File: config.mk
export PLATFORM = ihp-sg13g2
export DESIGN_NAME = softmax_max_sub_ctrl
export DESIGN_NICKNAME = d
export VERILOG_FILES = /design/src/rtl/softmax_max_sub_ctrl_pkg.sv /design/src/rtl/softmax_max_sub_ctrl_sub.sv /design/src/rtl/softmax_max_sub_ctrl.sv
export SDC_FILE = /design/constraint.sdc
export NUM_CORES = 1
export LEC_CHECK = 0
export ABC_AREA = 1
export BUFFER_PORTS_ARGS = -buffer_cell sg13g2_buf_2
export CAP_MARGIN = 40
export CORE_MARGIN = 24
export CORE_UTILIZATION = 50
export CTS_CLUSTER_DIAMETER = 200
export DETAILED_ROUTE_END_ITERATION = 8
export PLACE_DENSITY = 0.75
export SYNTH_ARGS = -nofsm -noshare
export SYNTH_HDL_FRONTEND = slang
export SYNTH_SLANG_ARGS = --single-unit
File: constraint.sdc
create_clock -name clk -period 2.35 [get_ports clk]
set_input_delay 0.1175 -clock clk [delete_from_list [all_inputs] [get_ports clk]]
set_output_delay 0.1175 -clock clk [all_outputs]
set_load 0.01 [all_outputs]
File: src/rtl/softmax_max_sub_ctrl_pkg.sv
// Shared defaults and FSM encodings for the softmax max-subtract row sequencer.
package softmax_max_sub_ctrl_pkg;

    localparam int unsigned DATA_WIDTH_DEF = 8;
    localparam int unsigned ROW_LEN_DEF    = 16;

    localparam logic [1:0] ST_IDLE = 2'd0;
    localparam logic [1:0] ST_LOAD = 2'd1;
    localparam logic [1:0] ST_SUB  = 2'd2;

endpackage

File: src/rtl/softmax_max_sub_ctrl_sub.sv
// Shared subtractor: a - b when enabled, zero otherwise so idle cycles do not toggle the output.
module softmax_max_sub_ctrl_sub #(
    parameter int unsigned W = 9
) (
    input  logic         en,
    input  logic [W-1:0] a,
    input  logic [W-1:0] b,
    output logic [W-1:0] diff_c
);

    // Gated difference
    always_comb begin
        diff_c = '0;
        if (en) begin
            diff_c = a - b;
        end
    end

endmodule

File: src/rtl/softmax_max_sub_ctrl.sv
// Row sequencer for softmax stabilisation: buffers one row of signed scores while
// tracking the maximum, then streams out saturated (x_i - max) through one subtractor.
module softmax_max_sub_ctrl
    import softmax_max_sub_ctrl_pkg::*;
#(
    parameter int unsigned DATA_WIDTH = DATA_WIDTH_DEF,
    parameter int unsigned ROW_LEN    = ROW_LEN_DEF,
    parameter int unsigned LEN_W      = $clog2(ROW_LEN + 1)
) (
    input  logic                  clk,
    input  logic                  rst_n,
    input  logic [LEN_W-1:0]      cfg_len,
    input  logic                  in_valid,
    output logic                  in_ready,
    input  logic [DATA_WIDTH-1:0] in_data,
    output logic                  out_valid,
    input  logic                  out_ready,
    output logic [DATA_WIDTH-1:0] out_data,
    output logic                  out_last,
    output logic [DATA_WIDTH-1:0] row_max,
    output logic                  busy
);

    localparam int unsigned      IDX_W   = $clog2(ROW_LEN);
    localparam int unsigned      SUB_W   = DATA_WIDTH + 1;
    localparam logic [SUB_W-1:0] SAT_MIN = {2'b11, {(DATA_WIDTH-1){1'b0}}};
    localparam logic [SUB_W-1:0] SAT_MAX = {2'b00, {(DATA_WIDTH-1){1'b1}}};
    localparam logic [LEN_W-1:0] LEN_MAX = LEN_W'(ROW_LEN);

    logic [1:0]            state_q,     state_d;
    logic [LEN_W-1:0]      wr_cnt_q,    wr_cnt_d;
    logic [LEN_W-1:0]      rd_ptr_q,    rd_ptr_d;
    logic [LEN_W-1:0]      len_q,       len_d;
    logic [DATA_WIDTH-1:0] max_q,       max_d;
    logic                  out_valid_q, out_valid_d;
    logic [DATA_WIDTH-1:0] out_data_q,  out_data_d;
    logic                  out_last_q,  out_last_d;
    logic                  in_ready_q,  in_ready_d;
    logic                  busy_q,      busy_d;

    logic [DATA_WIDTH-1:0] row_buf_q [ROW_LEN];
    logic                  buf_we_c;
    logic [IDX_W-1:0]      buf_waddr_c;

    logic [LEN_W-1:0]      len_res_c;
    logic                  accept_c;
    logic                  out_load_c;
    logic                  last_rd_c;
    logic [DATA_WIDTH-1:0] rd_data_c;
    logic [SUB_W-1:0]      diff_c;
    logic [DATA_WIDTH-1:0] sat_c;

    assign len_res_c  = (cfg_len == '0 || cfg_len > LEN_MAX) ? LEN_MAX : cfg_len;
    assign accept_c   = in_valid && in_ready_q;
    assign out_load_c = !out_valid_q || out_ready;
    assign rd_data_c  = row_buf_q[IDX_W'(rd_ptr_q)];
    assign last_rd_c  = (rd_ptr_q == len_q - LEN_W'(1));

    softmax_max_sub_ctrl_sub #(
        .W (SUB_W)
    ) u_sub (
        .en     (state_q == ST_SUB),
        .a      ({rd_data_c[DATA_WIDTH-1], rd_data_c}),
        .b      ({max_q[DATA_WIDTH-1], max_q}),
        .diff_c (diff_c)
    );

    // Clamp the widened difference back to the element range
    always_comb begin
        sat_c = diff_c[DATA_WIDTH-1:0];
        if ($signed(diff_c) < $signed(SAT_MIN)) begin
            sat_c = SAT_MIN[DATA_WIDTH-1:0];
        end else if ($signed(diff_c) > $signed(SAT_MAX)) begin
            sat_c = SAT_MAX[DATA_WIDTH-1:0];
        end
    end

    // Next-state, buffer write and output register logic
    always_comb begin
        state_d     = state_q;
        wr_cnt_d    = wr_cnt_q;
        rd_ptr_d    = rd_ptr_q;
        len_d       = len_q;
        max_d       = max_q;
        out_valid_d = out_valid_q;
        out_data_d  = out_data_q;
        out_last_d  = out_last_q;
        buf_we_c    = 1'b0;
        buf_waddr_c = '0;

        // Outside SUB the output register only drains
        if (state_q != ST_SUB && out_ready) begin
            out_valid_d = 1'b0;
        end

        case (state_q)
            ST_IDLE: begin
                if (accept_c) begin
                    buf_we_c = 1'b1;
                    max_d    = in_data;
                    len_d    = len_res_c;
                    wr_cnt_d = LEN_W'(1);
                    rd_ptr_d = '0;
                    state_d  = (len_res_c == LEN_W'(1)) ? ST_SUB : ST_LOAD;
                end
            end
            ST_LOAD: begin
                if (accept_c) begin
                    buf_we_c    = 1'b1;
                    buf_waddr_c = IDX_W'(wr_cnt_q);
                    wr_cnt_d    = wr_cnt_q + LEN_W'(1);
                    // Strict compare so ties keep the existing maximum
                    if ($signed(in_data) > $signed(max_q)) begin
                        max_d = in_data;
                    end
                    if (wr_cnt_q == len_q - LEN_W'(1)) begin
                        state_d  = ST_SUB;
                        rd_ptr_d = '0;
                    end
                end
            end
            ST_SUB: begin
                if (out_load_c) begin
                    out_data_d  = sat_c;
                    out_last_d  = last_rd_c;
                    out_valid_d = 1'b1;
                    rd_ptr_d    = rd_ptr_q + LEN_W'(1);
                    if (last_rd_c) begin
                        state_d  = ST_IDLE;
                        rd_ptr_d = '0;
                        wr_cnt_d = '0;
                    end
                end
            end
            default: begin
                state_d = ST_IDLE;
            end
        endcase

        in_ready_d = (state_d != ST_SUB);
        busy_d     = (state_d != ST_IDLE);
    end

    // Control and output registers
    always_ff @(posedge clk or negedge rst_n) begin
        if (!rst_n) begin
            state_q     <= ST_IDLE;
            wr_cnt_q    <= '0;
            rd_ptr_q    <= '0;
            len_q       <= '0;
            max_q       <= '0;
            out_valid_q <= 1'b0;
            out_data_q  <= '0;
            out_last_q  <= 1'b0;
            in_ready_q  <= 1'b0;
            busy_q      <= 1'b0;
        end else begin
            state_q     <= state_d;
            wr_cnt_q    <= wr_cnt_d;
            rd_ptr_q    <= rd_ptr_d;
            len_q       <= len_d;
            max_q       <= max_d;
            out_valid_q <= out_valid_d;
            out_data_q  <= out_data_d;
            out_last_q  <= out_last_d;
            in_ready_q  <= in_ready_d;
            busy_q      <= busy_d;
        end
    end

    // Row buffer; contents are don't-care after reset
    always_ff @(posedge clk) begin
        if (buf_we_c) begin
            row_buf_q[buf_waddr_c] <= in_data;
        end
    end

    assign in_ready  = in_ready_q;
    assign out_valid = out_valid_q;
    assign out_data  = out_data_q;
    assign out_last  = out_last_q;
    assign row_max   = max_q;
    assign busy      = busy_q;

endmodule

Word level (Yosys, flattened, before mapping)
Memories as Yosys holds them, arrays and structs flattened. Index checks and enable logic that the tools add are counted.

Register bits: 37. Bits in writable memories: 128. Input port bits: 17. Output and inout bits: 20. Word-level logic and storage cells: 83. Memories kept: 1.

Memories: row_buf_q (words 16, bits a word 8, rd ports 1, clocked after Yosys merged registers in 0, wr ports 1, RTL line softmax_max_sub_ctrl.sv:41) `logic [DATA_WIDTH-1:0] row_buf_q [ROW_LEN];`.

Add/sub/neg operators: 4. Magnitude comparators: 4. Equal/unequal tests: 13. Mux-type cells: 35. Reductions and logical operators: 16.

Operator list (number): two-way mux 5 bit (10); two-way mux 8 bit (5); one-hot mux 5 bit (3 select lines) (2); inequality test 2 bit, second input constant (8); one-hot mux 8 bit (2 select lines) (1); two-way mux 2 bit (6); adder 5 x 1 -> 5 bit, second input constant (2); == test 5 bit (2); AND reduction 5 bit (2); > comparator 9 x 8 -> 1 bit, second input constant (1); less-than comparator 9 x 8 -> 1 bit, second input constant (1); two-way mux 9 bit (1); subtractor 8 x 8 -> 9 bit (1); > comparator 8 bit (1); two-way mux 4 bit (2); two-way mux 1 bit (7); one-hot mux 2 bit (3 select lines) (1); == test 5 x 1 -> 1 bit, second input constant (1); > comparator 5 bit, second input constant (1); logical NOT 5 bit (1); subtractor 5 x 1 -> 5 bit, second input constant (1); AND reduction 2 bit (2); AND reduction 4 bit (1); nonzero test 2 bit (2); 8 further kinds (10).

Depth between registers and ports, before layout
Gate-level depths: netlist of the first run.

Depth after elaboration: 8. Gate-level depth with buffers: 23. Mapped depth without buffers: 22.

Cells and area by module
A second synthesis of the first run with hierarchy kept.

Cells, all modules: 1022. Area, all modules: 15489.1 um^2.

By module, submodules not included: softmax_max_sub_ctrl (instances 1, cells each 967, area each 14926.6 um^2, seq. area each 8083.2 um^2); softmax_max_sub_ctrl_sub (instances 1, cells each 55, area each 562.5 um^2, seq. area each 0.0 um^2).

Worst setup path after synthesis of the first run
Ideal clock, no wire load.

Kind: register to register. Start point: register rd_ptr_q[1]. End point: register out_data_q[0], in the netlist out_data[0]. Library setup time: 0.117 ns. Arrival time: 1.561 ns. Data required time: 2.233 ns. Path slack: 0.671 ns. Stages on the path, launching flop included: 23. Buffers on the path: 2. Clock period less this slack: 1.679 ns. Cells stage by stage: dfrbpq_1 -> buf_16 -> inv_8 -> nor2_2 -> buf_8 -> a21oi_1 -> nand3_1 -> nand3_1 -> nand3_1 -> a21oi_2 -> o21ai_1 -> nand2_2 -> nand2_2 -> nand2_2 -> nand2_2 -> nand2_2 -> nand2_2 -> nand2_2 -> nand2_2 -> nand2_2 -> nand2_1 -> nand2_1 -> nand2_1.

Word-level cells in the longest chain between the ends: 6. Elaborated cells between the ends (all ways): 7. Classes of those cells: add/sub (1); order compare (2); mux (3); memory (1).

Ends and longest elaborated chain: start, declared (RTL line softmax_max_sub_ctrl.sv:32) `logic [LEN_W-1:0] rd_ptr_q, rd_ptr_d;`; start signal, assigned (RTL line softmax_max_sub_ctrl.sv:160) `rd_ptr_q <= rd_ptr_d;`; memory (16 x 8 bit) *; subtractor 8 x 8 -> 9 bit * (RTL line softmax_max_sub_ctrl_sub.sv:15) `diff_c = a - b;`; two-way mux 9 bit * (RTL line softmax_max_sub_ctrl_sub.sv:14) `if (en) begin`; > comparator 9 x 8 -> 1 bit (RTL line softmax_max_sub_ctrl.sv:73) `end else if ($signed(diff_c) > $signed(SAT_MAX)) begin`; two-way mux 8 bit (RTL line softmax_max_sub_ctrl.sv:73); two-way mux 8 bit * (RTL line softmax_max_sub_ctrl.sv:71) `if ($signed(diff_c) < $signed(SAT_MIN)) begin`; end signal, assigned (RTL line softmax_max_sub_ctrl.sv:164) `out_data_q <= out_data_d;`; end, declared (RTL line softmax_max_sub_ctrl.sv:36) `logic [DATA_WIDTH-1:0] out_data_q, out_data_d;`.

Mark *: on every way between the ends. The rest lies on a longest branch, timed or not. A chain may end at the register's enable or synchronous reset.

Worst setup path after layout of the first run
Start point: register rd_ptr_q[0]. End point: register out_data_q[3], in the netlist out_data[3].

The elaborated chain is that of the path after synthesis.

==> results of run 1 <==
[per-stage QoR]
step / total power [mW] / instances
after global placement: 9.340 / 1165
after CTS: 12.46 / 1235
after floorplan: 8.510 / 1094
after global routing: 13.13 / 1235
after detailed placement: 9.456 / 1165
final: 12.49 / 1235
[where the power goes]
part	total, mW	internal, mW	switching, mW
logic	3.46	1.35	2.11
clock network	2.96	2.02	0.937
registers	6.07	5.52	0.551
[layer usage]
layer	vias up	wire length, um	GRT usage
Metal4	9	945	0.001906
Metal3	193	13480	0.1413
Metal5	-	54	0
Metal1	3748	-	-
Metal2	3317	16030	0.2015
[Yosys cell counts, types with 10 or more instances]
| cell type | instances |
|---|---|
| sg13g2_buf_2 | 17 |
| sg13g2_xnor2_1 | 17 |
| sg13g2_dfrbpq_1 | 165 |
| sg13g2_nand3_1 | 103 |
| sg13g2_nor2_1 | 37 |
| sg13g2_buf_1 | 37 |
| sg13g2_nand2_1 | 222 |
| sg13g2_a22oi_1 | 13 |
| sg13g2_a21oi_1 | 50 |
| sg13g2_o21ai_1 | 152 |
| sg13g2_nand2b_1 | 60 |
| sg13g2_nand2_2 | 10 |
| sg13g2_inv_1 | 47 |
[final cells by class]
type,count,area share
tie cells,128,0.05124
inverters,51,0.01671
repair buffers,148,0.07195
multi-input cells,689,0.3297
clock inverters,5,0.001501
flip-flops and latches,165,0.4459
clock buffers,49,0.08296
[final timing paths]
path	cells past startpoint	end	from
worst max-delay path	21	out_data[3]$_DFFE_PN0P_	rd_ptr_q[0]$_DFFE_PN0P_
worst min register to register	2	row_buf_q[4][1]$_DFFE_PP_	row_buf_q[4][1]$_DFFE_PP_
worst max register to register	21	out_data[3]$_DFFE_PN0P_	rd_ptr_q[0]$_DFFE_PN0P_
worst min-delay path	4	state_q[0]$_DFF_PN0_	in_valid
max in group asynchronous	4	wr_cnt_q[3]$_DFFE_PN0P_	rst_n
min in group asynchronous	2	busy$_DFF_PN0_	rst_n
[tightest hold or removal path, cell delays in order]
cell and delay (ps):
sg13g2_buf_2 60, sg13g2_nand2_1 60, sg13g2_nand2_1 60, sg13g2_nand3_1 50
[timing repair]
action,CTS,global route
hold buffers,16,0
gates resized for setup,0,4
endpoints found under the setup margin,0,7
setup buffers,0,0
hold endpoints to repair,19,0
[layout by cell type, fill, tap and decap left out, drive strengths merged, types with 38 or more instances in the layout]
cell type	instances
buf	181
tiehi	128
dfrbpq	165
a21oi	52
nand3	103
nor2	38
o21ai	152
inv	56
nand2	232
nand2b	60
[state kept, by name, indices dropped and copies added (netlist names)]
| signal | count |
|---|---|
| rd_ptr_q | 5 |
| state_q | 2 |
| row_max | 8 |
| row_buf_q | 128 |
| busy | 1 |
| in_ready | 1 |
| out_data | 8 |
| out_valid | 1 |
| len_q | 5 |
| out_last | 1 |
| wr_cnt_q | 5 |
[kinds of logic (layout without fill, tap and decap cells)]
kind of cell / Yosys count / in the layout / synth area share
AOI/OAI and AO/OA: 221 / 221 / 0.1374
xor gates and xnor gates: 18 / 18 / 0.01746
buffers and inverters: 112 / 253 / 0.05978
DFF: 165 / 165 / 0.5402
other: 1 / 128 / 0.0004850
and+or+nand+nor: 450 / 450 / 0.2447
==> out/qor_table.md, run 1 <==
| Quantity | Reported |
|---|---|
| Setup repair after global routing missed its margin | no |
| Critical path buffer and inverter count | 2 |
| Total negative slack for setup checks | 0 ps |
| Total via count after detailed routing | 7267 |
| Cells after synthesis | 967 |
| Critical path start-end classification | reg -> reg |
| CTS tree | built |
| Largest net degree at the start of global routing | 17 |
| Overall die area | 48840 um^2 |
| Number of clock buffers inserted by TritonCTS | 49 |
| Clock-pin slew on the worst setup and hold paths | 30 ps |
| Synth area leader | sg13g2_dfrbpq_1 |
| DRC Markers | 0 |
| Antenna violations before repair | 0 |
| Root buffer selected by CTS | sg13g2_buf_8 |
| Max-fanout violation count | 1 |
| Final setup violation count | 0 |
| Wire length of the first global-routing pass | 47.75 mm |
| Number of buffers on the longest clock path | 3 |
| Routed wire length per instance | 24.71 um |
| Fin Clk Skew | 18.59 ps |
| Outcome | finished, violations left |
| Final weighted congestion in routability-driven placement | 0.4955 |
| Post-DP HPWL | 22.89 mm |
| Crit share post-route | 0.9185 |
| Pins over their slew limit | 0 |
| Max-cap violations | 0 |
| Pwr/cell area | 688.8 nW/um^2 |
| Horizontal die dimension | 221.0 um |
| All-Layer GR Usage | 0.08466 |
| Clock latency at the later pin of the worst-skew pair | 380 ps |
| Worst rel slew slack | 0.8610 |
| Vertical die dimension | 221.0 um |
| Combined area of the multi-input logic cells | 5978 um^2 |
| Total iterations of the first detailed-routing run | 4 |
| Antenna diode count | 0 |
| Vias in the first global route | 7301 |
| Cell-by-cell listing of the critical path | inv_4 -> buf_2 -> nand2b_1 -> nand3_1 -> a21oi_1 -> nand2_1 -> nand3_1 -> a21oi_2 -> o21ai_1 -> nand2_2 -> nand2_2 -> nand2_2 -> nand2_2 -> nand2_2 -> nand2_2 -> nand2_2 -> nand2_2 -> nand2_2 -> nand2_1 -> nand2_1 -> nand2_1 |
| Least-Margin Pin Slew | 348.6 ps |
| Post-route cell area | 18130 um^2 |
| Final setup slack of the worst path | 191.5 ps |
| Setup slack of the worst register-to-register path | 190 ps |
| Cell types with the largest area share after synthesis | sg13g2_dfrbpq_1, sg13g2_nand2_1, sg13g2_o21ai_1 |
| Placement-stage cell area | 16330 um^2 |
| GRT Residual Overflow | 0 |
| Number of I/O pins | 37 |
| Primary FF master, synth | sg13g2_dfrbpq_1 |
| Starting utilization of the core area | 0.5091 |
| Core region area | 29390 um^2 |
| Worst slack on hold paths | 47.36 ps |
| Hold Crit Class | in -> reg |
| Static leakage | 819.2 nW |
| Final core utilization | 0.6169 |
| Post-Route WL | 30.51 mm |
| Post-Place Setup Slack | 155.7 ps |
| Worst Path Required | 2600 ps |
| CTS sink count | 165 |
| Sequential-to-total area share from yosys stat | 0.5402 |
| TAP cells | 0 |
| IR drop worst, VDD | 17910 uV |
| FF/Latch Area | 8085 um^2 |
| Critical Path Most Common Cell | sg13g2_nand2_2 |
| Number of library cell types mapped by synthesis | 31 |
| Kind of end point of the critical path | flop |
| Worst path slowest cell | sg13g2_dfrbpq_1 |
| Layout net count | 1249 |
| Synth Register Bits | 165 |
| Hold Vio Cnt, Final | 0 |
| Fraction of post-synthesis cell area in the top cell type by area | 0.5402 |
| Crit path arrival time | 2410 ps |
| Layout cell share with drive strength beyond 1 | 0.09312 |
| Nature of the critical path startpoint | flop |
| Peak fanout along the critical path | 8 |
| Fmax achieved | 0.4633 GHz |
| Violations in the final reports | max-fanout violations |
| Placement Rows | 45 |
| Critical path's top delay family | simple AND/OR/NAND/NOR gates |
| Number of fill cells in the layout | 1515 |
| Number of warning messages in the yosys log | 1 |
| Mean instance size in the synthesized netlist | 15.47 um^2 |
| Max stage delay on crit path | 280 ps |
| Area added between synthesis and finish | 21.17% |
| Htree depth | 5 |
| Netlist area before placement | 14960 um^2 |
| Detailed Route Iter0 Violations | 413 |
| Vias per cell | 5.884 |
| Crit path time final | 2159 ps |
| Count of buffers inserted at the top-level ports | 36 |
| Antenna viol nets, final | 0 |
No activity file was read; power rests on OpenSTA's default activity.
==> inputs of run 2 (changes only) <==
--- a/config.mk
+++ b/config.mk
@@ -8,11 +8,13 @@
 export ABC_AREA = 1
 export BUFFER_PORTS_ARGS = -buffer_cell sg13g2_buf_2
 export CAP_MARGIN = 40
+export CORE_ASPECT_RATIO = 0.75
 export CORE_MARGIN = 24
 export CORE_UTILIZATION = 50
 export CTS_CLUSTER_DIAMETER = 200
 export DETAILED_ROUTE_END_ITERATION = 8
 export PLACE_DENSITY = 0.75
+export SKIP_LAST_GASP = 1
 export SYNTH_ARGS = -nofsm -noshare
 export SYNTH_HDL_FRONTEND = slang
 export SYNTH_SLANG_ARGS = --single-unit
==> constraint.sdc (replaced) <==
create_clock -name clk -period 2.1 [get_ports clk]
set_input_delay 0.105 -clock clk [delete_from_list [all_inputs] [get_ports clk]]
set_output_delay 0.105 -clock clk [all_outputs]
set_load 0.01 [all_outputs]
==> out/qor_table.md, run 2 (synthesized netlist as in run 1, its figures left out) <==
| Quantity | Reported | vs previous |
|---|---|---|
| Critical register-to-register path startpoint | rd_ptr_q[1]$_DFFE_PN0P_ |  |
| Htree depth | 5 | unchanged |
| Antenna viol nets, final | 0 | unchanged |
| Hold Crit Class | in -> reg |  |
| Hold Vio Cnt, Final | 0 | unchanged |
| Placement Rows | 38 | -16% |
| Critical path's top delay family | simple AND/OR/NAND/NOR gates |  |
| Placed insts | 1173 | +0.69% |
| Depth of the most critical reg-to-reg path | 22 | +4.8% |
| Fin Clk Skew | 5.101 ps | -13.49 ps |
| Post-route cell area | 18440 um^2 | +1.7% |
| Cell-by-cell listing of the critical path | inv_8 -> nor2_2 -> buf_1 -> a21oi_1 -> nand3_1 -> nand3_1 -> nand3_1 -> a21oi_2 -> o21ai_1 -> nand2_2 -> nand2_2 -> nand2_2 -> nand2_2 -> nand2_2 -> nand2_2 -> nand2_2 -> nand2_2 -> nand2_2 -> buf_8 -> nand2_2 -> nand2_1 -> nand2_1 |  |
| Final setup slack of the worst path | 15.98 ps | -175.5 ps |
| Setup repair after global routing missed its margin | yes |  |
| Cell depth of the worst hold path | 3 | -1 |
| Wire length of the first global-routing pass | 47.75 mm | unchanged |
| Layout net count | 1275 | +2.1% |
| Worst Path Required | 2350 ps | -250 ps |
| Metal2 wire length | 15.19 mm | -5.2% |
| Area added between synthesis and finish | 23.26% |  |
| Number of I/O pins | 37 | unchanged |
| Antenna violations before repair | 0 | unchanged |
| Overall die area | 49010 um^2 | +0.35% |
| Metal4 wire length | 1.024 mm | +8.4% |
| GRT Residual Overflow | 0 | unchanged |
| Post-DP HPWL | 22.91 mm | about the same |
| Post-Place Setup Slack | -12.00 ps | -167.6 ps |
| Final weighted congestion in routability-driven placement | 0.4873 | -1.7% |
| Worst path slowest cell | sg13g2_dfrbpq_2 |  |
| Nature of the critical path startpoint | flop |  |
| Peak fanout along the critical path | 7 | -1 |
| Count of buffers inserted at the top-level ports | 36 | unchanged |
| Pins over their slew limit | 0 | unchanged |
| Metal3 wire length | 14.48 mm | +7.5% |
| Detailed Route Iter0 Violations | 356 | -14% |
| Post-Route WL | 30.70 mm | +0.61% |
| Vertical die dimension | 197.8 um | -10% |
| Setup slack of the worst register-to-register path | 20 ps | -180 ps |
| Flip-flop count of the largest register, all copies and words added | 128 | unchanged |
| DRC Markers | 0 | unchanged |
| End of the worst register-to-register path | out_data[0]$_DFFE_PN0P_ |  |
| Violations in the final reports | max-fanout violations |  |
| Leading cell types in the layout, fill and taps excluded | sg13g2_nand2_1, sg13g2_dfrbpq_1, sg13g2_o21ai_1, sg13g2_tiehi, sg13g2_nand3_1 |  |
| Max-fanout violation count | 1 | unchanged |
| Critical path buffer and inverter count | 3 | +1 |
| Largest Register | row_buf_q |  |
| Vias in the first global route | 7323 | +0.30% |
| Worst hold endpoint | row_max[7]$_DFFE_PN0P_ |  |
| Horizontal die dimension | 247.8 um | +12% |
| Largest net degree at the start of global routing | 17 | unchanged |
| Non-filler instance count after layout | 1261 | +2.1% |
| Outcome | finished, violations left |  |
| Worst hold start | in_data[7] |  |
| Starting utilization of the core area | 0.5217 | +0.01262 |
| Antenna diode count | 0 | unchanged |
| Worst rel slew slack | 0.8495 | -0.01145 |
| Vias per cell | 5.702 | -3.1% |
| Placement-stage cell area | 16400 um^2 | +0.43% |
| Core region area | 28680 um^2 | -2.4% |
| Final setup violation count | 0 | unchanged |
| Crit share post-route | 0.9924 | +0.07387 |
| TAP cells | 0 | unchanged |
| CTS sink count | 165 | unchanged |
| Routed wire length per instance | 24.34 um | -1.5% |
| Critical path start-end classification | reg -> reg |  |
| Number of clock buffers inserted by TritonCTS | 49 | unchanged |
| Number of buffers on the longest clock path | 3 | unchanged |
| Critical Path Most Common Cell | sg13g2_nand2_2 |  |
| IR drop worst, VDD | 11990 uV | -33% |
| Max-cap violations | 0 | unchanged |
| Root buffer selected by CTS | sg13g2_buf_8 |  |
| Layout cell share with drive strength beyond 1 | 0.1126 | +0.01949 |
| Max stage delay on crit path | 220 ps | -60 ps |
| Pwr/cell area | 769.6 nW/um^2 | +12% |
| Least-Margin Pin Slew | 377.3 ps | +28.72 ps |
| Path length in cells of the critical path | 22 | +4.8% |
| Clock-pin slew on the worst setup and hold paths | 30 ps | about the same |
| Static leakage | 755.5 nW | -7.8% |
| Most common cell after layout, fill and taps aside | sg13g2_nand2_1 |  |
| Crit path arrival time | 2330 ps | -80 ps |
| Fmax achieved | 0.4798 GHz | +3.6% |
| Crit path time final | 2084 ps | -74.51 ps |
| CTS tree | built |  |
| Clock latency at the later pin of the worst-skew pair | 370 ps | about the same |
| Total via count after detailed routing | 7190 | -1.1% |
| Total iterations of the first detailed-routing run | 5 | +1 |
| Kind of end point of the critical path | flop |  |
| All-Layer GR Usage | 0.08278 | -0.001880 |
run 2: cell types whose count changed in the layout (fill, tap and decap cells not counted), moves of 2 or more:
| cell | before | now |
|---|---|---|
| sg13g2_buf_8 | 33 | 35 |
| sg13g2_nand2_2 | 10 | 22 |
| sg13g2_buf_1 | 85 | 97 |
| sg13g2_buf_2 | 47 | 56 |
| sg13g2_nand2_1 | 222 | 210 |
| sg13g2_buf_4 | 0 | 2 |
run 2: worst max path at each step:
| stage | start | to | slack [ps] |
|---|---|---|---|
| after global routing | rd_ptr_q[1]$_DFFE_PN0P_ | out_data[0]$_DFFE_PN0P_ | -80 |
| final | rd_ptr_q[1]$_DFFE_PN0P_ | out_data[0]$_DFFE_PN0P_ | 20 |
| after global placement | rd_ptr_q[1]$_DFFE_PN0P_ | out_data[1]$_DFFE_PN0P_ | 80 |
| after floorplan | rd_ptr_q[1]$_DFFE_PN0P_ | out_data[0]$_DFFE_PN0P_ | 420 |
| after detailed placement | rd_ptr_q[0]$_DFFE_PN0P_ | out_data[0]$_DFFE_PN0P_ | -10 |
| after CTS | rd_ptr_q[1]$_DFFE_PN0P_ | out_data[1]$_DFFE_PN0P_ | 4 |
run 2: through the flow:
| step | total power, mW | hold WS [ps] | utilization | setup TNS, ps |
|---|---|---|---|---|
| 2_1_floorplan | 9.523 | 186.4 | - | 0 |
| 3_3_place_gp | 10.39 | 265.4 | 0.5719 | 0 |
| 3_5_place_dp | 10.55 | 266.6 | 0.5719 | -12.00 |
| 4_1_cts | 13.92 | 9.874 | 0.6351 | 0 |
| 5_1_grt | 14.92 | 11.75 | 0.6430 | -527.8 |
| 6_report | 14.19 | 31.26 | 0.6430 | 0 |
run 2: layout make-up:
| cell class | count | area (um^2) |
|---|---|---|
| Fill cell | 1452 | 10240 |
| Sequential cell | 165 | 8087 |
| Multi-Input combinational cell | 689 | 6027 |
| Timing Repair Buffer | 174 | 1566 |
| Clock buffer | 49 | 1504 |
| Tie cell | 128 | 929.0 |
| Inverter | 51 | 303.0 |
| Clock inverter | 5 | 27.22 |
run 2: worst register-to-register path, stage delays in order, from the launching register on:
cell and delay [ps]:
sg13g2_dfrbpq_2 220, sg13g2_inv_8 30, sg13g2_nor2_2 150, sg13g2_buf_1 120
sg13g2_a21oi_1 60, sg13g2_nand3_1 50, sg13g2_nand3_1 150, sg13g2_nand3_1 130
sg13g2_a21oi_2 100, sg13g2_o21ai_1 210, sg13g2_nand2_2 80, sg13g2_nand2_2 50
sg13g2_nand2_2 50, sg13g2_nand2_2 50, sg13g2_nand2_2 60, sg13g2_nand2_2 40
sg13g2_nand2_2 80, sg13g2_nand2_2 50, sg13g2_nand2_2 60, sg13g2_buf_8 100
sg13g2_nand2_2 30, sg13g2_nand2_1 50, sg13g2_nand2_1 50
run 2: where the power goes:
part | switching [mW] | total, mW | internal [mW]
registers | 0.564 | 6.74 | 6.18
logic | 2.47 | 4.14 | 1.67
clock network | 1.05 | 3.32 | 2.26
total | 4.08 | 14.2 | 10.1
run 2: repair_timing:
| action | CTS | global route |
|---|---|---|
| setup buffers | 0 | 17 |
| gates resized for setup | 2 | 25 |
| hold buffers | 17 | 0 |
| endpoints found under the hold margin | 22 | 0 |
| setup endpoints to repair | 5 | 8 |
| pin swaps | 0 | 9 |
run 2: layer usage:
metal	global-route usage	part of all wire	vias up
Metal1	-	-	3790
Metal2	0.1872	0.49	3233
Metal3	0.1470	0.47	167
Metal4	0.0008874	0.033	0
Metal5	0	0	-
==> inputs of run 3 (changes only) <==
--- a/config.mk
+++ b/config.mk
@@ -8,13 +8,14 @@
 export ABC_AREA = 1
 export BUFFER_PORTS_ARGS = -buffer_cell sg13g2_buf_2
 export CAP_MARGIN = 40
+export CELL_PAD_IN_SITES_DETAIL_PLACEMENT = 0
+export CELL_PAD_IN_SITES_GLOBAL_PLACEMENT = 1
 export CORE_ASPECT_RATIO = 0.75
 export CORE_MARGIN = 24
-export CORE_UTILIZATION = 50
+export CORE_UTILIZATION = 49
 export CTS_CLUSTER_DIAMETER = 200
 export DETAILED_ROUTE_END_ITERATION = 8
-export PLACE_DENSITY = 0.75
-export SKIP_LAST_GASP = 1
+export PLACE_DENSITY = 0.88
 export SYNTH_ARGS = -nofsm -noshare
 export SYNTH_HDL_FRONTEND = slang
 export SYNTH_SLANG_ARGS = --single-unit
==> out/qor_table.md, run 3 (synthesized netlist as in run 1, its figures left out) <==
| Quantity | Reported | vs previous |
|---|---|---|
| Non-filler instance count after layout | 1252 | -0.71% |
| Largest Register | row_buf_q |  |
| Layout cell share with drive strength beyond 1 | 0.1086 | -0.003983 |
| Cell-by-cell listing of the critical path | buf_8 -> buf_4 -> nand2b_1 -> nand3_1 -> nand3_1 -> nand3_1 -> nand3_1 -> a21oi_2 -> o21ai_1 -> nand2_2 -> nand2_2 -> nand2_2 -> nand2_2 -> nand2_2 -> nand2_2 -> nand2_2 -> nand2_2 -> nand2_2 -> nand2_1 -> nand2_1 -> nand2_1 |  |
| Placed insts | 1175 | +0.17% |
| Vertical die dimension | 199.3 um | +0.77% |
| Critical Path Most Common Cell | sg13g2_nand2_2 |  |
| Clock-pin slew on the worst setup and hold paths | 30 ps | about the same |
| Max-fanout violation count | 1 | unchanged |
| Total via count after detailed routing | 7141 | -0.68% |
| Number of clock buffers inserted by TritonCTS | 49 | unchanged |
| Kind of end point of the critical path | flop |  |
| Critical path start-end classification | reg -> reg |  |
| IR drop worst, VDD | 27740 uV | +130% |
| Layout net count | 1266 | -0.71% |
| Post-DP HPWL | 22.75 mm | -0.68% |
| Placement-stage cell area | 16490 um^2 | +0.56% |
| Routed wire length per instance | 23.95 um | -1.6% |
| Htree depth | 5 | unchanged |
| Count of buffers inserted at the top-level ports | 36 | unchanged |
| Critical path buffer and inverter count | 2 | -1 |
| Clock latency at the later pin of the worst-skew pair | 370 ps | about the same |
| Max-cap violations | 0 | unchanged |
| Antenna violations before repair | 0 | unchanged |
| Leading cell types in the layout, fill and taps excluded | sg13g2_nand2_1, sg13g2_dfrbpq_1, sg13g2_o21ai_1, sg13g2_tiehi, sg13g2_nand3_1 |  |
| Pwr/cell area | 767.4 nW/um^2 | -0.29% |
| Worst slack on hold paths | 43.55 ps | +12.30 ps |
| Antenna viol nets, final | 0 | unchanged |
| Fmax achieved | 0.5098 GHz | +6.2% |
| Hold Crit Class | in -> reg |  |
| Worst rel slew slack | 0.8391 | -0.01041 |
| All-Layer GR Usage | 0.08189 | -0.0008836 |
| DRC Markers | 0 | unchanged |
| Starting utilization of the core area | 0.5035 | -0.01822 |
| Detailed Route Iter0 Violations | 313 | -12% |
| Overall die area | 49790 um^2 | +1.6% |
| Final setup violation count | 0 | unchanged |
| GRT Residual Overflow | 0 | unchanged |
| Total iterations of the first detailed-routing run | 4 | -1 |
| Peak fanout along the critical path | 8 | +1 |
| Vias per cell | 5.704 | about the same |
| Post-Route WL | 29.99 mm | -2.3% |
| Area added between synthesis and finish | 22.94% |  |
| CTS tree | built |  |
| Flip-flop count of the largest register, all copies and words added | 128 | unchanged |
| Crit path time final | 1962 ps | -122.5 ps |
| Antenna diode count | 0 | unchanged |
| Hold Vio Cnt, Final | 0 | unchanged |
| CTS sink count | 165 | unchanged |
| Crit path arrival time | 2210 ps | -120 ps |
| Largest net degree at the start of global routing | 17 | unchanged |
| Post-route cell area | 18400 um^2 | -0.26% |
| Static leakage | 813.1 nW | +7.6% |
| Nature of the critical path startpoint | flop |  |
| Outcome | finished, violations left |  |
| Root buffer selected by CTS | sg13g2_buf_8 |  |
| Total negative slack for setup checks | 0 ps | unchanged |
| Violations in the final reports | max-fanout violations |  |
| Placement Rows | 39 | +2.6% |
| Horizontal die dimension | 249.8 um | +0.82% |
| Pins over their slew limit | 0 | unchanged |
| Final weighted congestion in routability-driven placement | 0.4783 | -1.8% |
| Least-Margin Pin Slew | 403.4 ps | +26.11 ps |
| Worst Path Required | 2350 ps | about the same |
| Core region area | 29720 um^2 | +3.6% |
| Max stage delay on crit path | 230 ps | about the same |
| Critical path's top delay family | simple AND/OR/NAND/NOR gates |  |
| Vias in the first global route | 7390 | +0.91% |
| Crit share post-route | 0.9341 | -0.05832 |
| Wire length of the first global-routing pass | 47.76 mm | about the same |
| Most common cell after layout, fill and taps aside | sg13g2_nand2_1 |  |
| Number of buffers on the longest clock path | 3 | unchanged |
| Fin Clk Skew | 6.154 ps | +1.052 ps |
| TAP cells | 0 | unchanged |
| Number of I/O pins | 37 | unchanged |
| Worst path slowest cell | sg13g2_dfrbpq_2 |  |
==> run 3: cell types whose count changed in the layout (fill, tap and decap cells not counted), sizes merged <==
| cell | change |
|---|---|
| buf | -7 |
| dlygate4sd3 | -2 |
==> run 3: final timing paths <==
| check | startpoint | to | slack [ps] | cells after the start |
|---|---|---|---|---|
| max | rd_ptr_q[0]$_DFFE_PN0P_ | out_data[1]$_DFFE_PN0P_ | 140 | 21 |
| min | in_valid | state_q[0]$_DFF_PN0_ | 40 | 4 |
| max reg2reg | rd_ptr_q[0]$_DFFE_PN0P_ | out_data[1]$_DFFE_PN0P_ | 140 | 21 |
| min reg2reg | row_buf_q[9][2]$_DFFE_PP_ | row_buf_q[9][2]$_DFFE_PP_ | 290 | 2 |
| max in group asynchronous | rst_n | row_max[5]$_DFFE_PN0P_ | 1270 | 4 |
| min in group asynchronous | rst_n | in_ready$_DFF_PN0_ | 340 | 2 |
==> run 3: what timing repair did <==
action / CTS / global route
endpoints found under the hold margin: 21 / 0
hold buffers: 15 / 0
endpoints found under the setup margin: 0 / 8
setup buffers: 0 / 8
resized for setup: 0 / 16
==> run 3: layer usage <==
layer	wire, um	up-vias	GRT usage
Metal1	-	3781	-
Metal2	14730	3261	0.1828
Metal3	14660	99	0.1477
Metal4	597	0	0.00008795
Metal5	0	-	0
==> run 3: worst reg2reg max path, stage by stage (launching register included) <==
cell and delay (ps):
sg13g2_dfrbpq_2 230, sg13g2_buf_8 100, sg13g2_buf_4 90, sg13g2_nand2b_1 40, sg13g2_nand3_1 90, sg13g2_nand3_1 60
sg13g2_nand3_1 130, sg13g2_nand3_1 110, sg13g2_a21oi_2 100, sg13g2_o21ai_1 180, sg13g2_nand2_2 80, sg13g2_nand2_2 50
sg13g2_nand2_2 50, sg13g2_nand2_2 50, sg13g2_nand2_2 60, sg13g2_nand2_2 40, sg13g2_nand2_2 70, sg13g2_nand2_2 50
sg13g2_nand2_2 110, sg13g2_nand2_1 60, sg13g2_nand2_1 50, sg13g2_nand2_1 40
==> run 3: cell type report <==
class / count / area [um^2]
fill: 1595 / 11320
sequential: 165 / 8087
multi-input combinational: 689 / 5982
timing repair buffer: 165 / 1564
clock buffer: 49 / 1504
tie: 128 / 929.0
inverter: 51 / 303.0
clock inverter: 5 / 27.22
==> run 3: through the flow <==
stage | utilization | setup slack, ps | power [mW]
2_1_floorplan | - | 421.1 | 9.523
3_3_place_gp | 0.5550 | 90.18 | 10.50
3_5_place_dp | 0.5550 | 41.10 | 10.61
4_1_cts | 0.6148 | 10.26 | 13.96
5_1_grt | 0.6190 | -2.767 | 14.89
6_report | 0.6190 | 138.5 | 14.12
==> run 3: power breakdown <==
| part | internal [mW] | switching (mW) |
|---|---|---|
| clock network | 2.26 | 1.04 |
| registers | 6.18 | 0.551 |
| logic | 1.67 | 2.41 |
